--- config.mk ---
export PLATFORM = asap7
export DESIGN_NAME = writeback_port_arbiter
export DESIGN_NICKNAME = d
export VERILOG_FILES = /design/src/rtl/writeback_port_arbiter.sv
export SDC_FILE = /design/constraint.sdc
export NUM_CORES = 1
export LEC_CHECK = 0
export ABC_AREA = 0
export BUFFER_PORTS_ARGS = -buffer_cell BUFx2_ASAP7_75t_R
export CAP_MARGIN = 20
export CORE_MARGIN = 2.5
export CORE_UTILIZATION = 47
export CORNER = TC
export CTS_CLUSTER_DIAMETER = 5
export DETAILED_ROUTE_END_ITERATION = 12
export GPL_ROUTABILITY_DRIVEN = 0
export PLACE_DENSITY = 0.82
export SLEW_MARGIN = 20
export SYNTH_ARGS = -nofsm -noshare
export SYNTH_HDL_FRONTEND = slang
export SYNTH_SLANG_ARGS = --single-unit
--- constraint.sdc ---
# times in ps, capacitances in fF
create_clock -name clk -period 417 [get_ports clk]
set_input_delay 41.7 -clock clk [delete_from_list [all_inputs] [get_ports clk]]
set_output_delay 41.7 -clock clk [all_outputs]
set_load 2 [all_outputs]
--- src/rtl/writeback_port_arbiter.sv ---
// writeback_port_arbiter: round-robin share of one register-file commit port among writeback units.
// Optional macro WB_ARB_UNIT0_PRIORITY_EN gives unit 0 fixed priority over the round-robin.
module writeback_port_arbiter #(
  parameter int NUM_UNITS   = 4,
  parameter int DATA_WIDTH  = 32,
  parameter int PHYS_ADDR_W = 6,
  parameter int ID_W        = 3
) (
  input  logic                             clk,
  input  logic                             rst,
  input  logic                             flush,
  input  logic [NUM_UNITS-1:0]             unit_done,
  input  logic [NUM_UNITS*PHYS_ADDR_W-1:0] unit_phys_addr,
  input  logic [NUM_UNITS*DATA_WIDTH-1:0]  unit_data,
  input  logic [NUM_UNITS*ID_W-1:0]        unit_id,
  output logic [NUM_UNITS-1:0]             unit_ack,
  output logic                             commit_valid,
  output logic [PHYS_ADDR_W-1:0]           commit_phys_addr,
  output logic [DATA_WIDTH-1:0]            commit_data,
  output logic                             retire_valid,
  output logic [ID_W-1:0]                  retire_id,
  output logic                             inflight_commit,
  output logic [PHYS_ADDR_W-1:0]           inflight_commit_addr
);
  localparam int PW = $clog2(NUM_UNITS);
  logic [NUM_UNITS-1:0] cand;
  logic grant;
  logic [PW-1:0] win, nxt, ptr_q, ptr_d;
  logic [PHYS_ADDR_W-1:0] sel_addr, addr_q, addr_d;
  logic [DATA_WIDTH-1:0] sel_data, data_q, data_d;
  logic [ID_W-1:0] sel_id, id_q, id_d;
  logic commit_valid_q, commit_valid_d, retire_valid_q, retire_valid_d;
  int j;
  // reset also gates candidates so no ack escapes while rst is low
  assign cand = unit_done & ~{NUM_UNITS{flush}} & {NUM_UNITS{rst}};
  always_comb begin
    grant = 1'b0;
    win = '0;
    j = 0;
    for (int i = NUM_UNITS - 1; i >= 0; i--) begin
      j = int'(ptr_q) + i;
      j = (j >= NUM_UNITS) ? j - NUM_UNITS : j;
      if (cand[j]) begin
        grant = 1'b1;
        win = PW'(j);
      end
    end
`ifdef WB_ARB_UNIT0_PRIORITY_EN
    if (cand[0]) begin
      grant = 1'b1;
      win = '0;
    end
`endif
  end
  assign nxt = (win == PW'(NUM_UNITS - 1)) ? '0 : win + 1'b1;
  assign sel_addr = unit_phys_addr[win*PHYS_ADDR_W +: PHYS_ADDR_W];
  assign sel_data = unit_data[win*DATA_WIDTH +: DATA_WIDTH];
  assign sel_id = unit_id[win*ID_W +: ID_W];
  always_comb begin
    unit_ack = '0;
    unit_ack[win] = grant;
  end
  always_comb begin
`ifdef WB_ARB_UNIT0_PRIORITY_EN
    ptr_d = (grant && win != '0) ? nxt : ptr_q;
`else
    ptr_d = grant ? nxt : ptr_q;
`endif
    retire_valid_d = grant;
    commit_valid_d = grant && (sel_addr != '0);
    addr_d = grant ? sel_addr : addr_q;
    data_d = grant ? sel_data : data_q;
    id_d = grant ? sel_id : id_q;
  end
  always_ff @(posedge clk or negedge rst) begin
    if (!rst) begin
      ptr_q <= '0;
      retire_valid_q <= 1'b0;
      commit_valid_q <= 1'b0;
      addr_q <= '0;
      data_q <= '0;
      id_q <= '0;
    end else begin
      ptr_q <= ptr_d;
      retire_valid_q <= retire_valid_d;
      commit_valid_q <= commit_valid_d;
      addr_q <= addr_d;
      data_q <= data_d;
      id_q <= id_d;
    end
  end
  assign commit_valid = commit_valid_q;
  assign commit_phys_addr = addr_q;
  assign commit_data = data_q;
  assign retire_valid = retire_valid_q;
  assign retire_id = id_q;
  assign inflight_commit = commit_valid_q;
  assign inflight_commit_addr = addr_q;
endmodule

--- asap7_excerpts/config.mk ---
# From asap7/config.mk (excerpt)
# A value set with ?= is a default, which the design's own settings replace.
export DONT_USE_CELLS          = *x1p*_ASAP7* *xp*_ASAP7*
export DONT_USE_CELLS          += SDF* ICG*
export IO_PLACER_H             ?= M4
export IO_PLACER_V             ?= M5
export PLACE_DENSITY ?= 0.60
export MIN_ROUTING_LAYER       ?= M2
export MIN_CLK_ROUTING_LAYER   ?= M4
export MAX_ROUTING_LAYER       ?= M7
--- asap7_excerpts/tech.lef ---
# From asap7/lef/asap7_tech_1x_201209.lef (excerpt)
LAYER M1
  TYPE ROUTING ;
  DIRECTION VERTICAL ;
  PITCH 0.036 ;
  WIDTH 0.018 ;
END M1
LAYER M2
  TYPE ROUTING ;
  DIRECTION HORIZONTAL ;
  WIDTH 0.018 ;
  PITCH 0.045 0.036 ;
END M2
LAYER M3
  TYPE ROUTING ;
  DIRECTION VERTICAL ;
  PITCH 0.036 ;
  WIDTH 0.018 ;
END M3
LAYER M4
  TYPE ROUTING ;
  DIRECTION HORIZONTAL ;
  PITCH 0.048 ;
  WIDTH 0.024 ;
END M4
LAYER M5
  TYPE ROUTING ;
  DIRECTION VERTICAL ;
  PITCH 0.048 ;
  WIDTH 0.024 ;
END M5
LAYER M6
  TYPE ROUTING ;
  DIRECTION HORIZONTAL ;
  PITCH 0.064 ;
  WIDTH 0.032 ;
END M6
LAYER M7
  TYPE ROUTING ;
  DIRECTION VERTICAL ;
  PITCH 0.064 ;
  WIDTH 0.032 ;
  TYPE ROUTING ;
  DIRECTION VERTICAL ;
END M7
# From asap7/lef/asap7sc7p5t_28_R_1x_220121a.lef (excerpt)
SITE asap7sc7p5t
  CLASS CORE ;
  SIZE 0.054 BY 0.270 ;
END asap7sc7p5t
--- asap7_excerpts/setRC.tcl ---
# From asap7/setRC.tcl (excerpt)
# kohm/um and fF/um, for estimates until the routed wires are extracted.
set_layer_rc -layer M2 -resistance 4.62311E-02 -capacitance 1.84542E-01
set_layer_rc -layer M3 -resistance 3.63251E-02 -capacitance 1.53955E-01
set_layer_rc -layer M4 -resistance 2.03083E-02 -capacitance 1.89434E-01
set_layer_rc -layer M5 -resistance 1.93005E-02 -capacitance 1.71593E-01
set_layer_rc -layer M6 -resistance 1.18619E-02 -capacitance 1.76146E-01
set_layer_rc -layer M7 -resistance 1.25311E-02 -capacitance 1.47030E-01
set_wire_rc -signal -resistance 3.23151E-02 -capacitance 1.73323E-01
set_wire_rc -clock -resistance 5.13971E-02 -capacitance 1.44549E-01
--- asap7_excerpts/cells.lib ---
/* An excerpt, not the whole library; the values are those that the flow read. Cells: for some kinds
   of gate, the type with the most instances after synthesis of run 1. It also covers part of the
   worst setup path after synthesis of run 1. Delay tables are given for some arcs of that path, cut
   to the rows and columns near its slews and loads. Where several tables fit an arc's edges, the
   slowest sets its delay; tables that set no delay on this path are left out. The other tables are
   samples, cut to their first index points. Units and nominal conditions, the same in each file,
   are given once. Everything else is left out. */
/* asap7/lib/NLDM/asap7sc7p5t_AO_RVT_TT_nldm_211120.lib.gz */
library (asap7sc7p5t_AO_RVT_TT_nldm_211120) {
  delay_model : table_lookup;
  capacitive_load_unit (1,ff);
  leakage_power_unit : "1pW";
  time_unit : "1ps";
  voltage_unit : "1V";
  nom_temperature : 25;
  nom_voltage : 0.7;
  operating_conditions (PVT_0P7V_25C) {
    process : 1;
    temperature : 25;
    voltage : 0.7;
  }
  lu_table_template (delay_template_7x7_x1) {
    variable_1 : input_net_transition;
    variable_2 : total_output_net_capacitance;
  }
  cell (AO21x1_ASAP7_75t_R) {
    area : 0.08748;
    leakage_power () {
      value : 121.333;
    }
    pin (Y) {
      direction : output;
      function : "(A1 * A2) + (B)";
    }
    pin (A1) {
      direction : input;
      capacitance : 0.556025;
      rise_capacitance : 0.556025;
      fall_capacitance : 0.547479;
    }
    pin (A2) {
      direction : input;
      capacitance : 0.57002;
      rise_capacitance : 0.57002;
      fall_capacitance : 0.56961;
    }
    pin (B) {
      direction : input;
      capacitance : 0.570737;
      rise_capacitance : 0.56451;
      fall_capacitance : 0.570737;
    }
  }
  cell (AO32x2_ASAP7_75t_R) {
    area : 0.13122;
    pin (Y) {
      direction : output;
      function : "(A1 * A2 * A3) + (B1 * B2)";
      timing () {
        related_pin : "A2";
        timing_sense : positive_unate;
        timing_type : combinational;
        when : "(A1 * A3 * B1 * !B2)";
        cell_fall (delay_template_7x7_x1) {
          index_1 ("10, 20");
          index_2 ("2.88, 5.76, 11.52");
          values ( \
            "40.5098, 46.9345, 57.7288", \
            "43.1032, 49.5321, 60.3732" \
          );
        }
      }
    }
    pin (A1) {
      direction : input;
      capacitance : 0.508399;
      rise_capacitance : 0.503929;
      fall_capacitance : 0.508399;
    }
    pin (A2) {
      direction : input;
      capacitance : 0.416656;
      rise_capacitance : 0.416656;
      fall_capacitance : 0.413414;
    }
    pin (A3) {
      direction : input;
      capacitance : 0.463995;
      rise_capacitance : 0.463995;
      fall_capacitance : 0.460589;
    }
    pin (B1) {
      direction : input;
      capacitance : 0.444464;
      rise_capacitance : 0.444464;
      fall_capacitance : 0.444424;
    }
    pin (B2) {
      direction : input;
      capacitance : 0.401344;
      rise_capacitance : 0.401344;
      fall_capacitance : 0.396223;
    }
  }
}
/* asap7/lib/NLDM/asap7sc7p5t_INVBUF_RVT_TT_nldm_220122.lib.gz */
library (asap7sc7p5t_INVBUF_RVT_TT_nldm_211120) {
  lu_table_template (delay_template_7x7_x1) {
    variable_1 : input_net_transition;
    variable_2 : total_output_net_capacitance;
  }
  cell (BUFx6f_ASAP7_75t_R) {
    area : 0.1458;
    pin (Y) {
      direction : output;
      function : "A";
      timing () {
        related_pin : "A";
        timing_sense : positive_unate;
        timing_type : combinational;
        cell_rise (delay_template_7x7_x1) {
          index_1 ("40, 80");
          index_2 ("5.76, 11.52");
          values ( \
            "27.1907, 31.4782", \
            "34.1041, 38.4662" \
          );
        }
      }
    }
    pin (A) {
      direction : input;
      capacitance : 1.20287;
      rise_capacitance : 1.20169;
      fall_capacitance : 1.20287;
    }
  }
  cell (INVx1_ASAP7_75t_R) {
    area : 0.04374;
    leakage_power () {
      value : 51.1588;
    }
    pin (Y) {
      direction : output;
      function : "!A";
    }
    pin (A) {
      direction : input;
      capacitance : 0.619928;
      rise_capacitance : 0.619928;
      fall_capacitance : 0.619647;
    }
  }
}
/* asap7/lib/NLDM/asap7sc7p5t_OA_RVT_TT_nldm_211120.lib.gz */
library (asap7sc7p5t_OA_RVT_TT_nldm_211120) {
  lu_table_template (delay_template_7x7_x1) {
    variable_1 : input_net_transition;
    variable_2 : total_output_net_capacitance;
  }
  cell (OAI21x1_ASAP7_75t_R) {
    area : 0.11664;
    pin (Y) {
      direction : output;
      function : "(!A1 * !A2) + (!B)";
      timing () {
        related_pin : "B";
        timing_sense : negative_unate;
        timing_type : combinational;
        when : "(!A1 * A2)";
        cell_rise (delay_template_7x7_x1) {
          index_1 ("10, 20, 40");
          index_2 ("0.72, 1.44");
          values ( \
            "7.60253, 9.22537", \
            "10.0604, 12.2765", \
            "13.3827, 16.5399" \
          );
        }
      }
    }
    pin (A1) {
      direction : input;
      capacitance : 1.1124;
      rise_capacitance : 1.1124;
      fall_capacitance : 1.09705;
    }
    pin (A2) {
      direction : input;
      capacitance : 0.952497;
      rise_capacitance : 0.952497;
      fall_capacitance : 0.952422;
    }
    pin (B) {
      direction : input;
      capacitance : 1.25069;
      rise_capacitance : 1.24855;
      fall_capacitance : 1.25069;
    }
  }
}
/* asap7/lib/NLDM/asap7sc7p5t_SEQ_RVT_TT_nldm_220123.lib */
library (asap7sc7p5t_SEQ_RVT_TT_nldm_220123) {
  power_lut_template (passive_power_template_7x1) {
    variable_1 : input_transition_time;
  }
  cell (DFFASRHQNx1_ASAP7_75t_R) {
    area : 0.37908;
    leakage_power () {
      value : 288.555;
    }
    pin (QN) {
      direction : output;
      function : "IQN";
    }
    pin (CLK) {
      direction : input;
      capacitance : 0.462899;
      rise_capacitance : 0.462899;
      fall_capacitance : 0.461096;
      internal_power () {
        when : "(!D * !RESETN * !SETN * !QN)";
        rise_power (passive_power_template_7x1) {
          index_1 ("5, 10, 20");
          values ( \
            "0.267014, 0.264108, 0.259228" \
          );
        }
      }
    }
    pin (D) {
      direction : input;
      capacitance : 0.561679;
      rise_capacitance : 0.561679;
      fall_capacitance : 0.558755;
    }
    pin (RESETN) {
      direction : input;
      capacitance : 0.73979;
      rise_capacitance : 0.73979;
      fall_capacitance : 0.737324;
    }
    pin (SETN) {
      direction : input;
      capacitance : 1.07945;
      rise_capacitance : 1.07724;
      fall_capacitance : 1.07945;
    }
    ff (IQN,IQNN) {
      clear : "!SETN";
      clocked_on : "CLK";
      next_state : "!D";
      preset : "!RESETN";
    }
  }
}
/* asap7/lib/NLDM/asap7sc7p5t_SIMPLE_RVT_TT_nldm_211120.lib.gz */
library (asap7sc7p5t_SIMPLE_RVT_TT_nldm_211120) {
  lu_table_template (delay_template_7x7_x1) {
    variable_1 : input_net_transition;
    variable_2 : total_output_net_capacitance;
  }
  cell (AND4x1_ASAP7_75t_R) {
    area : 0.10206;
    leakage_power () {
      value : 92.1278;
    }
    pin (Y) {
      direction : output;
      function : "(A * B * C * D)";
    }
    pin (A) {
      direction : input;
      capacitance : 0.59462;
      rise_capacitance : 0.593463;
      fall_capacitance : 0.59462;
    }
    pin (B) {
      direction : input;
      capacitance : 0.552521;
      rise_capacitance : 0.552521;
      fall_capacitance : 0.541169;
    }
    pin (C) {
      direction : input;
      capacitance : 0.549304;
      rise_capacitance : 0.549304;
      fall_capacitance : 0.53609;
    }
    pin (D) {
      direction : input;
      capacitance : 0.567779;
      rise_capacitance : 0.567779;
      fall_capacitance : 0.554802;
    }
  }
  cell (OR3x1_ASAP7_75t_R) {
    area : 0.08748;
    leakage_power () {
      value : 98.7865;
    }
    pin (Y) {
      direction : output;
      function : "(A) + (B) + (C)";
    }
    pin (A) {
      direction : input;
      capacitance : 0.591509;
      rise_capacitance : 0.591509;
      fall_capacitance : 0.589412;
    }
    pin (B) {
      direction : input;
      capacitance : 0.553062;
      rise_capacitance : 0.541743;
      fall_capacitance : 0.553062;
    }
    pin (C) {
      direction : input;
      capacitance : 0.553348;
      rise_capacitance : 0.540973;
      fall_capacitance : 0.553348;
    }
  }
  cell (OR4x1_ASAP7_75t_R) {
    area : 0.10206;
    pin (Y) {
      direction : output;
      function : "(A) + (B) + (C) + (D)";
      timing () {
        related_pin : "D";
        timing_sense : positive_unate;
        timing_type : combinational;
        cell_fall (delay_template_7x7_x1) {
          index_1 ("10, 20");
          index_2 ("0.72, 1.44");
          values ( \
            "37.6846, 41.7428", \
            "39.549, 43.6281" \
          );
        }
      }
    }
    pin (A) {
      direction : input;
      capacitance : 0.596175;
      rise_capacitance : 0.596175;
      fall_capacitance : 0.592498;
    }
    pin (B) {
      direction : input;
      capacitance : 0.551855;
      rise_capacitance : 0.541074;
      fall_capacitance : 0.551855;
    }
    pin (C) {
      direction : input;
      capacitance : 0.547777;
      rise_capacitance : 0.537029;
      fall_capacitance : 0.547777;
    }
    pin (D) {
      direction : input;
      capacitance : 0.567232;
      rise_capacitance : 0.554792;
      fall_capacitance : 0.567232;
    }
  }
}
**Yosys cells after proc, flatten, opt, wreduce, memory -nomap -nowiden**

Index checks and enable logic that the tools add are counted.

- Flip-flop bits (word level): 45
- Bits of input ports: 171
- Memories kept: 0
- Memory bits (read-only): 0
- Output and inout bits: 54
- Bits in writable memories: 0
- Bits in latches: 0

- Shift operators: 3
- Multipliers: 2
- Div/mod/pow operators: 0
- $add $sub $neg: 8
- Multiplexer cells: 27
- Order comparisons: 10
- Bitwise operators: 4
- Eq/ne operators: 1
- Reduce and logical (&&, ||, !) cells: 3

Operators by type and width:

| kind | count |
|---|---|
| $lt A32 B4 Y1 const B | 4 |
| $mux W32 | 4 |
| $shiftx A128 B8 Y32 | 1 |
| $shiftx A24 B6 Y6 | 1 |
| $mux W1 | 13 |
| $and A4 B4 Y4 | 3 |
| $shiftx A12 B5 Y3 | 1 |
| $sub A3 B3 Y4 const B | 3 |
| $mux W2 | 5 |
| $ge A3 B3 Y1 const B | 3 |
| $bmux W1 S2 | 4 |
| $mul A2 B2 Y4 const B | 2 |
| $add A2 B2 Y3 const B | 2 |
| $reduce_bool A6 Y1 | 1 |
| $not A4 Y4 | 1 |
| $sub A2 B3 Y4 const B | 1 |
| $add A2 B1 Y3 const B | 1 |
| $ge A2 B3 Y1 const B | 1 |
| $lt A2 B3 Y1 const B | 1 |
| $add A2 B1 Y2 const B | 1 |
| $demux W1 S2 | 1 |
| $eq A2 B2 Y1 const B | 1 |
| $ge A2 B1 Y1 const B | 1 |
| $logic_and A1 B1 Y1 | 2 |

**Longest topological paths before layout**

Gate-level depths: netlist of run 1.

- Word-level depth: 15
- Mapped depth: 11

**Worst setup path after synthesis of run 1**

No wires, ideal clock.

- Path kind: register to register
- Start: reg ptr_q[0]
- End: reg addr_q[5] (netlist: commit_phys_addr[5])
- Path buffers: 2
- Cell stages (with the launch flop): 11
- Period minus slack after synthesis: 381.2 ps
- Arrival: 354.3 ps
- Path slack: 35.8 ps
- Path through: DFFASRHQNx1 -> BUFx6f -> AND2x4 -> AO21x2 -> OR4x1 -> AO32x2 -> NAND3x2 -> BUFx6f -> AOI211x1 -> OR3x1 -> OAI21x1

- Cells in the longest elaborated chain, start to end: 12
- Elaborated cells between the ends (all ways): 37

Ends and longest elaborated chain:

| element | RTL line | RTL |
|---|---|---|
| start, declared | 28 | `logic [PW-1:0] win, nxt, ptr_q, ptr_d;` |
| start signal, assigned | 84 | `ptr_q <= ptr_d;` |
| $add A2 B2 Y3 | 41 | `j = int'(ptr_q) + i;` |
| $sub A3 B3 Y4 / $ge A3 B3 Y1 (equally long branches) | 42 | `j = (j >= NUM_UNITS) ? j - NUM_UNITS : j;` |
| $mux W32 | 42 |  |
| $bmux W1 S2 | 43 | `if (cand[j]) begin` |
| $mux W1 (not written as such) (2 in series) | 43 |  |
| $mux W2 (4 in series) | 43 |  |
| $mul A2 B2 Y4 | 56 | `assign sel_addr = unit_phys_addr[win*PHYS_ADDR_W +: PHYS_ADDR_W];` |
| $shiftx A24 B6 Y6 | 56 |  |
| end signal, assigned | 87 | `addr_q <= addr_d;` |
| end, declared | 29 | `logic [PHYS_ADDR_W-1:0] sel_addr, addr_q, addr_d;` |

Several ways; a longest one is shown, not always the timed one. The select of a mux whose other input is x is not followed.
A chain may end at the register's enable or synchronous reset.

**Final worst setup path of run 1**

- Start: reg ptr_q[0]
- End: out unit_ack[0]

- Cells in the longest elaborated chain, start to end: 15
- Elaborated cells between the ends (all ways): 41

Ends and longest elaborated chain:

| element | RTL line | RTL |
|---|---|---|
| $add A2 B2 Y3 | 41 |  |
| $sub A3 B3 Y4 / $ge A3 B3 Y1 (equally long branches) | 42 |  |
| $mux W32 | 42 |  |
| $bmux W1 S2 | 43 |  |
| $mux W1 (not written as such) (2 in series) | 43 |  |
| $mux W2 (4 in series) | 43 |  |
| $lt A2 B3 Y1 (not written as such) / $ge A2 B1 Y1 (equally long branches) | 61 | `unit_ack[win] = grant;` |
| $logic_and A1 B1 Y1 (not written as such) | 61 |  |
| $mux W1 (not written as such) | 61 |  |
| $demux W1 S2 | 61 |  |
| $and A4 B4 Y4 (no line) * | -- |  |
| end, declared | 16 | `output logic [NUM_UNITS-1:0] unit_ack,` |

Mark *: on every way between the ends. The rest lies on a longest branch, timed or not. The select of a mux whose other input is x is not followed.

**The excerpt's cells in the synthesized netlist of run 1**

Instances and area:

| library cell | count | area (µm²) |
|---|---|---|
| INVx1 | 49 | 2.143 |
| AND4x1 | 48 | 4.899 |
| DFFASRHQNx1 | 45 | 17.059 |
| AO21x1 | 41 | 3.587 |
| OR3x1 | 39 | 3.412 |
| OAI21x1 | 6 | 0.700 |
| BUFx6f | 3 | 0.437 |
| OR4x1 | 3 | 0.306 |
| AO32x2 | 1 | 0.131 |
| types not in the excerpt (18) | 171 | 20.310 |
| all cells | 406 | 52.984 |

**Worst setup path after synthesis of run 1, arc by arc**

No wires, ideal clock.

- Path kind: register to register
- Clock arrival at the launching flip-flop: 0.0 ps

Arc by arc:

| library cell | arc | edge in and out | input slew (ps) | output load (fF) | arc delay (ps) |
|---|---|---|---|---|---|
| DFFASRHQNx1 | CLK to QN | rise to fall | 0.0 | 2.29 | 61.8 |
| BUFx6f | A to Y | fall to fall | 33.9 | 6.83 | 28.5 |
| AND2x4 | A to Y | fall to fall | 13.2 | 0.57 | 19.7 |
| AO21x2 | B to Y | fall to fall | 6.1 | 2.14 | 27.3 |
| OR4x1 | D to Y | fall to fall | 14.0 | 0.41 | 36.7 |
| AO32x2 | A2 to Y | fall to fall | 12.0 | 6.20 | 48.3 |
| NAND3x2 | A to Y | fall to rise | 30.4 | 7.56 | 31.9 |
| BUFx6f | A to Y | rise to rise | 47.1 | 8.24 | 30.3 |
| AOI211x1 | A2 to Y | rise to fall | 17.4 | 1.76 | 24.8 |
| OR3x1 | C to Y | fall to fall | 34.0 | 1.25 | 36.4 |
| OAI21x1 | B to Y | fall to rise | 15.9 | 0.56 | 8.6 |

- Arrival: 354.3 ps
- Data required time: 390.1 ps
- Path slack: 35.8 ps

==> out/summary.txt, run 1 <==
Clk Latency, worst-skew pair: 57 ps
Worst setup SP type: flop
Worst Setup SP: ptr_q[0]$_DFFE_PN0P_
DRT Wirelength: 2.04 mm
# rows: 38
Failing checks: negative setup slack
IO Pins: 225
Top-count cell post-synth: INVx1
Initial Util: 49.0%
Max clock buf depth: 2
Final net count: 836
Pin count of the biggest net entering global routing: 32
CTS root buf: BUFx2
CP Class: flop to primary output
R2R Path Start: ptr_q[0]$_DFFE_PN0P_
H-tree levels: 2
First-pass GRT wire length: 2.88 mm
# DRC: 0
Slew at the pin with the worst max-slew slack: 80.8 ps
Worst hold-check path type: input port to asynchronous set/reset pin
Die Y: 15.6 um
Core outline area: 108 sq um
Synth cell types: 27
Worst-path maximum fanout: 7
IO buf count: 224
Pwr Density: 13500 nW/um^2
Largest cells by area after synthesis: DFFASRHQNx1 32%, AO222x2 9.9%, AND4x1 9.2%
Layout Utilization: 68.0%
Most used routing layer: M3
Post-synth top cells: 49 x INVx1, 48 x AND4x1, 45 x DFFASRHQNx1, 41 x AO21x1, 39 x OR3x1
Hpwl dp: 1.63 mm
Critical Path Slowest Stage Cell: DFFASRHQNx1
WL/cell: 2.75 um
Reg2reg setup slack: 5 ps
M2 GRT Util: 16.3%
CP most frequent cell: BUFx6f
Warnings, synthesis: 1
Status: finished with violations
Final Power: 993 uW
Reg clk slew, reported paths: 41 ps
# diodes: 0
Die width: 15.6 um
TNS Setup: -2.86 ps
CTS Sinks: 45
Max IR drop VDD: 0.00538 V
Skew final: 5.74 ps
GRT Residual Overflow: 0
Post-Syn Instances: 406
Critical Path RT: 375 ps
CTS tree: built
Final WS setup: -2.86 ps
Final Hold Slack: 8.94 ps
DIE AREA: 244 sq um
Max-slew violations: 0
Slew HR: 74.8%
M4 usage: 5.34%
CP max stage delay: 70 ps
DRT antenna net count: 0
Detailed Routing Iterations Pass 1: 4
P_leak: 53.9 nW
Maxcap violations: 0
Syn Area/Cell: 0.131 sq um
Primary FF master, synth: DFFASRHQNx1
Final Hold Viols: 0
Worst path arrival time: 378 ps
Post-Place Cell Area: 70.6 sq um
Total CTS buffers: 5
Cell Area, Synth: 53.0 sq um
Final Cycle Share: 101%
Post-synth ARST share: 100%
Share of layout cells above drive strength 1: 52.9%
M3 GRT Util: 16.3%
Fmax: 2380 MHz
Via count: 5611
Unrepaired setup endpoints after global routing: true
Worst-path cell chain: BUFx6f -> BUFx6f -> OA21x2 -> OR4x1 -> AO32x2 -> NAND3x2 -> BUFx12f -> AND3x1 -> BUFx3
#FFs+latches synth: 45
Post-synthesis sequential area ratio: 32.2%
GRT Total Usage: 9.43%
# fillers: 589
Number of global-route vias before repair: 5099
Tmin final: 420 ps
Vias/cell: 7.57
Final instance area: 73.5 sq um
Endpoints failing setup: 1
Synth area leader: DFFASRHQNx1
Drt initial violations: 145
P&R area growth vs syn: 38.7%
Share of the synthesized area in the top cell type: 32.2%
Critical Path End Type: primary output
[stage by stage]
| stage | setup WS, ps | std cells |
|---|---|---|
| finish | -2.86 | 741 |
| global route | -14.8 | 741 |
| CTS | 1.18 | 737 |
| detailed placement | 12.1 | 719 |
| global placement | 20.3 | 719 |
| floorplan | 35.8 | 450 |
[flip-flops by register name, summed over array words and instances (netlist names)]
register / cells
commit_data: 32
commit_phys_addr: 6
ptr_q: 2
retire_valid: 1
commit_valid: 1
retire_id: 3
[cells by family (layout without fill, tap and decap cells)]
kind of cell    Yosys count  after routing  share of synthesized area [%]
compound gates          140            140                           32.9
buf+inv                  99            312                           12.9
flops                    45             45                           32.2
other cells               1             45                         0.0826
simple gates            121            123                           22.0
[worst max-delay path: cells and delay by family, from the launching register on]
kind,cells,cell delay [ps]
AOI/OAI and AO/OA,2,73
and+or+nand+nor,3,87
DFF,1,70
buffers and inverters,4,88
[where the power goes]
group	internal (mW)	leakage, nW	total (mW)	switching [mW]
sequential	0.202	8.15	0.222	0.0201
clock	0.0226	0.648	0.0633	0.0407
combinational	0.359	45.1	0.707	0.348
total	0.583	53.9	0.993	0.409
[final cells by class]
class | instances | area, sq um | area share (%)
multi-input cells | 263 | 29.6 | 40.3
repair buffers | 256 | 19.9 | 27.0
flip-flops and latches | 45 | 17.1 | 23.2
well taps | 76 | 2.22 | 3.02
inverters | 49 | 2.16 | 2.94
tie cells | 45 | 1.97 | 2.68
clock buffers | 7 | 0.612 | 0.833
[metal layers]
layer,share of wire (%),routed length [um],vias to the layer above
M1,-,-,2001
M2,26,527,2847
M3,41,841,583
M4,16,329,180
M5,17,343,0
M6,0,0,0
M7,0,0,-
[placed cells by master (no fill, tap or decap)]
cell         netlist  final
BUFx2             30    229
INVx1             49     48
AND4x1            48     48
DFFASRHQNx1       45     45
TIEHIx1            1     45
AO21x1            41     41
OR3x1             39     39
OA21x2            38     38
AO222x2           30     30
BUFx3             13     24
AOI211x1          12     12
AND2x2            11      8
AO221x1            7      7
NAND2x1            6      6
AND3x1             7      6
OAI21x1            6      6
AND2x4             2      5
BUFx6f             3      5
NOR2x1             4      4
OR4x1              3      3
OAI22x1            3      3
AND2x6             0      2
BUFx10             0      2
INVx2              0      1
AO21x2             1      1
AO32x2             1      1
AND3x2             0      1
NAND3x2            1      1
OA31x2             1      1
BUFx8              0      1
BUFx4              0      1
BUFx12f            3      1
[repair_timing]
item	in CTS	in global routing
hold buffers	2	0
cloned	2	1
pin swaps	5	15
setup buffers	7	3
setup endpoints to repair	4	12
hold endpoints to repair	1	0
gates resized for setup	9	11
[path summary, 6_finish.rpt]
kind                                                    to  cells past startpoint
max                                            unit_ack[0]                      9
min in group clk               commit_data[31]$_DFFE_PN0P_                      3
min                                   ptr_q[0]$_DFFE_PN0P_                      3
max reg2reg                         commit_valid$_DFF_PN0_                     11
max in group asynchronous      commit_data[12]$_DFFE_PN0P_                      3
min reg2reg                commit_phys_addr[5]$_DFFE_PN0P_                      1
Power figures use the tool's default switching activity.
==> inputs of run 2 (changes only) <==
- CORE_ASPECT_RATIO: default -> 0.6
- GPL_ROUTABILITY_DRIVEN: 0 -> default
==> run 2 against run 1 <==
The run now ends clean. Fmax up 0.96%. Clock skew is 2.1 ps lower. Total power up 1.0%. Die area up 1.4%. Critical path depth unchanged. Combinational power is 2% lower. Setup slack improved by 4.0 ps. Non-clock buffer count increased by 3. Via count up 0.53%. Wire length up 2.6%. Critical endpoint unchanged. Largest power group unchanged.
==> out/summary.txt, run 2 (same netlist as run 1, synthesis figures left out) <==
Pwr Density: 13800 nW/um^2
Die width: 18.7 um
Drt initial violations: 130
CP max stage delay: 78 ps
Detailed Routing Iterations Pass 1: 4
M2 Wirelength: 654 um
DIE AREA: 247 sq um
Slew HR: 61.6%
Initial Util: 49.5%
Worst path arrival time: 374 ps
Max clock buf depth: 2
Total CTS buffers: 5
CP Class: flop to primary output
Final net count: 838
Worst Setup SP: ptr_q[0]$_DFFE_PN0P_
Share of layout cells above drive strength 1: 53.0%
Pre-CTS WS: 23.3 ps
First-pass GRT wire length: 2.99 mm
Worst-path cell chain: BUFx6f -> NAND2x1 -> OA21x2 -> OR4x1 -> AO32x2 -> NAND3x2 -> BUFx6f -> AND3x1 -> BUFx3
Endpoints failing setup: 0
Core outline area: 107 sq um
Hpwl dp: 1.65 mm
R2R Path Start: ptr_q[0]$_DFFE_PN0P_
GRT Residual Overflow: 0
Unrepaired setup endpoints after global routing: true
Fmax: 2400 MHz
Finished Layout Cells: 726
P&R area growth vs syn: 37.6%
P_leak: 53.6 nW
WL/cell: 2.88 um
Maxcap violations: 0
Pin count of the biggest net entering global routing: 40
Critical Path Sink: unit_ack[0]
CTS tree: built
Die Y: 13.2 um
Final WS setup: 1.15 ps
Vias/cell: 7.77
DR WL M4: 467 um
Max FFs per register: 32
# diodes: 0
Most common cell after layout, fill and taps aside: BUFx2
Critical Path Slowest Stage Cell: DFFASRHQNx1
Crit path buf inv count: 3
CP most frequent cell: BUFx6f
Placed insts: 702
Critical Path RT: 375 ps
Worst setup SP type: flop
DRT antenna net count: 0
Placer Congestion: 0.572
Via count: 5641
R2R cell count: 11
Critical Path Stages: 9
CTS root buf: BUFx4
Critical Path End Type: primary output
M3 WL: 793 um
FF-to-FF End: commit_valid$_DFF_PN0_
Tmin final: 416 ps
Clk Latency, worst-skew pair: 58 ps
TNS Setup: 0 ps
Skew final: 3.65 ps
Reg clk slew, reported paths: 26 ps
Reg2reg setup slack: 6 ps
IO buf count: 224
Most frequent cells in the layout: 226 x BUFx2, 48 x INVx1, 48 x AND4x1
Status: complete, no violations
Slew at the pin with the worst max-slew slack: 123 ps
# DRC: 0
Final Hold Viols: 0
IO Pins: 225
CTS Sinks: 45
Worst hold-check path type: input port to asynchronous set/reset pin
# fillers: 598
DRT Wirelength: 2.09 mm
H-tree levels: 2
Largest delay contributor family on the critical path: simple AND/OR/NAND/NOR gates
Max-slew violations: 0
Number of global-route vias before repair: 5139
Final Cycle Share: 99.7%
Max IR drop VDD: 0.00335 V
Worst-path maximum fanout: 6
GRT Total Usage: 9.63%
# rows: 29
[run 2: cell count changes in the layout (fill, tap and decap cells not counted), moves of 2 or more]
cell and delta:
BUFx2 -3, AND2x4 -2, AND2x2 +2, BUFx4 +4, BUFx3 +3
[run 2: worst min path at each step]
stage                     from                    endpoint  cells past startpoint
floorplan                  rst  commit_data[0]$_DFFE_PN0P_                      0
global placement           rst        ptr_q[0]$_DFFE_PN0P_                      1
detailed placement         rst        ptr_q[0]$_DFFE_PN0P_                      1
CTS                        rst        ptr_q[0]$_DFFE_PN0P_                      3
global route        unit_id[4]    retire_id[1]$_DFFE_PN0P_                      3
finish                     rst  commit_data[2]$_DFFE_PN0P_                      3
[run 2: metal layers]
metal / global-route usage, % / part of all wire, %
M6: 0 / 0
M5: 4.83 / 8.5
M7: 0 / 0
M4: 7.08 / 22
M2: 20.5 / 31
M3: 15.6 / 38
[run 2: layout make-up]
| type | count | area (sq um) | area share (%) |
|---|---|---|---|
| Clock buffer | 7 | 0.889 | 1.22 |
| Tie cell | 45 | 1.97 | 2.70 |
| Clock inverter | 1 | 0.102 | 0.140 |
| Timing Repair Buffer | 259 | 19.7 | 27.0 |
| Inverter | 49 | 2.16 | 2.96 |
| Tap cell | 58 | 1.69 | 2.32 |
| Multi-Input combinational cell | 262 | 29.3 | 40.2 |
| Sequential cell | 45 | 17.1 | 23.4 |
[run 2: tightest hold or removal path, stage by stage]
cell and delay (ps):
BUFx2 14, BUFx2 24, BUFx2 32
[run 2: where the power goes]
part / leakage, nW / internal [mW] / switching [mW]
clock network: 1.27 / 0.0413 / 0.0441
registers: 8.15 / 0.203 / 0.0220
logic: 44.2 / 0.348 / 0.344
[run 2: metrics by stage]
stage	hold slack [ps]	power, mW	area, sq um	utilization (%)
after global placement	47.6	0.875	70.2	65.6
after floorplan	20.5	0.777	54.9	-
final	21.5	1.00	72.9	68.1
after global routing	21.6	1.04	72.9	68.1
after detailed placement	47.6	0.884	70.2	65.6
after CTS	21.0	0.994	72.3	67.6
[run 2: timing repair]
action | 4_1_cts | 5_1_grt
pin swaps | 5 | 3
setup buffers | 7 | 5
hold endpoints to repair | 6 | 0
gates cloned | 2 | 1
hold buffers | 2 | 0
resized for setup | 9 | 2
endpoints found under the setup margin | 4 | 10
==> inputs of run 3 (changes only) <==
- CELL_PAD_IN_SITES_DETAIL_PLACEMENT: default -> 1
- CELL_PAD_IN_SITES_GLOBAL_PLACEMENT: default -> 2
- CORE_UTILIZATION: 47 -> 27
- PLACE_DENSITY: 0.82 -> default
- PLACE_DENSITY_LB_ADDON: default -> 0.1
==> run 3 against run 2 <==
Flip-flop and latch count did not move. Die area rose by 48%. Register-to-register slack improved by 4 ps. Combinational power rose by 4.3%. Non-clock buffer count rose by 5. Via count fell by 0.11%. Fmax rose by 0.98%. Core utilization fell by 29 points. Setup slack improved by 4.0 ps.
==> out/summary.txt, run 3 (same netlist as run 1, synthesis figures left out) <==
Status: complete, no violations
Final instance area: 74.4 sq um
Skew final: 4.48 ps
Unrepaired setup endpoints after global routing: true
Core outline area: 190 sq um
Die width: 23.1 um
Hpwl dp: 1.90 mm
IO Pins: 225
Initial Util: 27.9%
Endpoints failing setup: 0
WL/cell: 3.30 um
Final net count: 843
Final WS setup: 5.19 ps
R2R cell count: 11
Worst path arrival time: 370 ps
Slew HR: 61.3%
CP most frequent cell: BUFx6f
Fmax: 2430 MHz
Critical Path End Type: primary output
DRT antenna net count: 0
Most frequent cells in the layout: 222 x BUFx2, 48 x INVx1, 48 x AND4x1
M3 WL: 966 um
Slew at the pin with the worst max-slew slack: 124 ps
CP Class: flop to primary output
H-tree levels: 2
Maxcap violations: 0
Pin count of the biggest net entering global routing: 38
Final Cycle Share: 98.8%
Worst-path cell chain: BUFx6f -> BUFx6f -> OA21x2 -> OR4x1 -> AO32x2 -> NAND3x2 -> BUFx6f -> AND3x1 -> BUFx3
First-pass GRT wire length: 3.47 mm
Worst setup SP type: flop
Share of layout cells above drive strength 1: 53.7%
Critical Path RT: 375 ps
# DRC: 0
GRT Residual Overflow: 0
Pre-CTS WS: 8.60 ps
Number of global-route vias before repair: 5379
Die Y: 15.9 um
Worst hold-check path type: input port to asynchronous set/reset pin
Worst-path maximum fanout: 6
# rows: 39
Drt initial violations: 130
Final Hold Viols: 0
Max FFs per register: 32
IO buf count: 224
Critical Path Stages: 9
Placer Congestion: 0.554
Largest delay contributor family on the critical path: buffers and inverters
P&R area growth vs syn: 40.4%
Clk Latency, worst-skew pair: 59 ps
Max-slew violations: 0
Crit path buf inv count: 4
Critical Path Slowest Stage Cell: DFFASRHQNx1
DRT Wirelength: 2.48 mm
Final Hold Slack: 0.545 ps
CTS root buf: BUFx4
CTS tree: built
CP max stage delay: 64 ps
Max IR drop VDD: 0.00268 V
Vias/cell: 7.51
Pwr Density: 13800 nW/um^2
Tmin final: 412 ps
Via count: 5635
P_leak: 55.2 nW
Post-Place Cell Area: 71.1 sq um
R2R Path Start: ptr_q[0]$_DFFE_PN0P_
# diodes: 0
DR WL M4: 342 um
GRT Total Usage: 7.82%
CTS Sinks: 45
Max clock buf depth: 2
Most common cell after layout, fill and taps aside: BUFx2
Total CTS buffers: 5
M2 Wirelength: 893 um
Detailed Routing Iterations Pass 1: 3
DIE AREA: 366 sq um
Reg2reg setup slack: 10 ps
FF-to-FF End: commit_data[18]$_DFFE_PN0P_
Reg clk slew, reported paths: 27 ps
-- run 3: cell types whose count changed in the layout (fill, tap and decap cells not counted), sizes merged --
| cell | before | now |
|---|---|---|
| BUF | 266 | 270 |
-- run 3: worst max-delay path by stage --
stage | start | endpoint
after floorplan | ptr_q[0]$_DFFE_PN0P_ | commit_phys_addr[5]$_DFFE_PN0P_
after global placement | ptr_q[0]$_DFFE_PN0P_ | commit_valid$_DFF_PN0_
after detailed placement | ptr_q[0]$_DFFE_PN0P_ | commit_data[15]$_DFFE_PN0P_
after CTS | ptr_q[0]$_DFFE_PN0P_ | unit_ack[2]
after global routing | ptr_q[0]$_DFFE_PN0P_ | unit_ack[0]
final | ptr_q[0]$_DFFE_PN0P_ | unit_ack[0]
-- run 3: worst register-to-register path, stage by stage, from the launching register on --
cell,delay (ps)
DFFASRHQNx1,64
BUFx6f,26
BUFx6f,19
OA21x2,26
OR4x1,37
AO32x2,46
BUFx3,26
BUFx3,33
AND4x1,42
AO21x1,22
AO222x2,39
OA21x2,24
-- run 3: through the flow --
| stage | utilization, % | cells | power [mW] | TNS [ps] |
|---|---|---|---|---|
| after global placement | 37.4 | 723 | 0.906 | 0 |
| after global routing | 39.2 | 750 | 1.07 | -7.13 |
| final | 39.2 | 750 | 1.02 | 0 |
| after detailed placement | 37.4 | 723 | 0.908 | 0 |
| after CTS | 38.7 | 743 | 1.02 | 0 |
| after floorplan | - | 450 | 0.777 | 0 |
-- run 3: cell type report --
| cell class | count | area (sq um) |
|---|---|---|
| fillers | 1289 | 116 |
| clock buffers | 6 | 0.714 |
| repair buffers | 264 | 20.5 |
| well taps | 78 | 2.27 |
| tie cells | 45 | 1.97 |
| clock inverters | 1 | 0.0729 |
| flip-flops and latches | 45 | 17.1 |
| multi-input cells | 262 | 29.6 |
| inverters | 49 | 2.16 |
-- run 3: per-layer routing --
metal  vias to the layer above  track usage [%]  share of wire [%]
M1                        2015                -                  -
M6                           2                0                  0
M5                           2             4.67                 11
M2                        3035             15.7                 36
M3                         420             13.4                 39
M4                         161             5.03                 14
M7                           -                0                  0
-- run 3: report_power, final --
part	switching, mW	internal (mW)
Combinational	0.356	0.367
Clock	0.0446	0.0329
Sequential	0.0197	0.202
Total	0.421	0.602
-- run 3: timing repair --
action	4_1_cts	5_1_grt
hold endpoints to repair	8	0
setup buffers	10	6
hold buffers	1	0
pin swaps	4	9
cloned	2	1
gates resized for setup	9	7
endpoints found under the setup margin	4	5
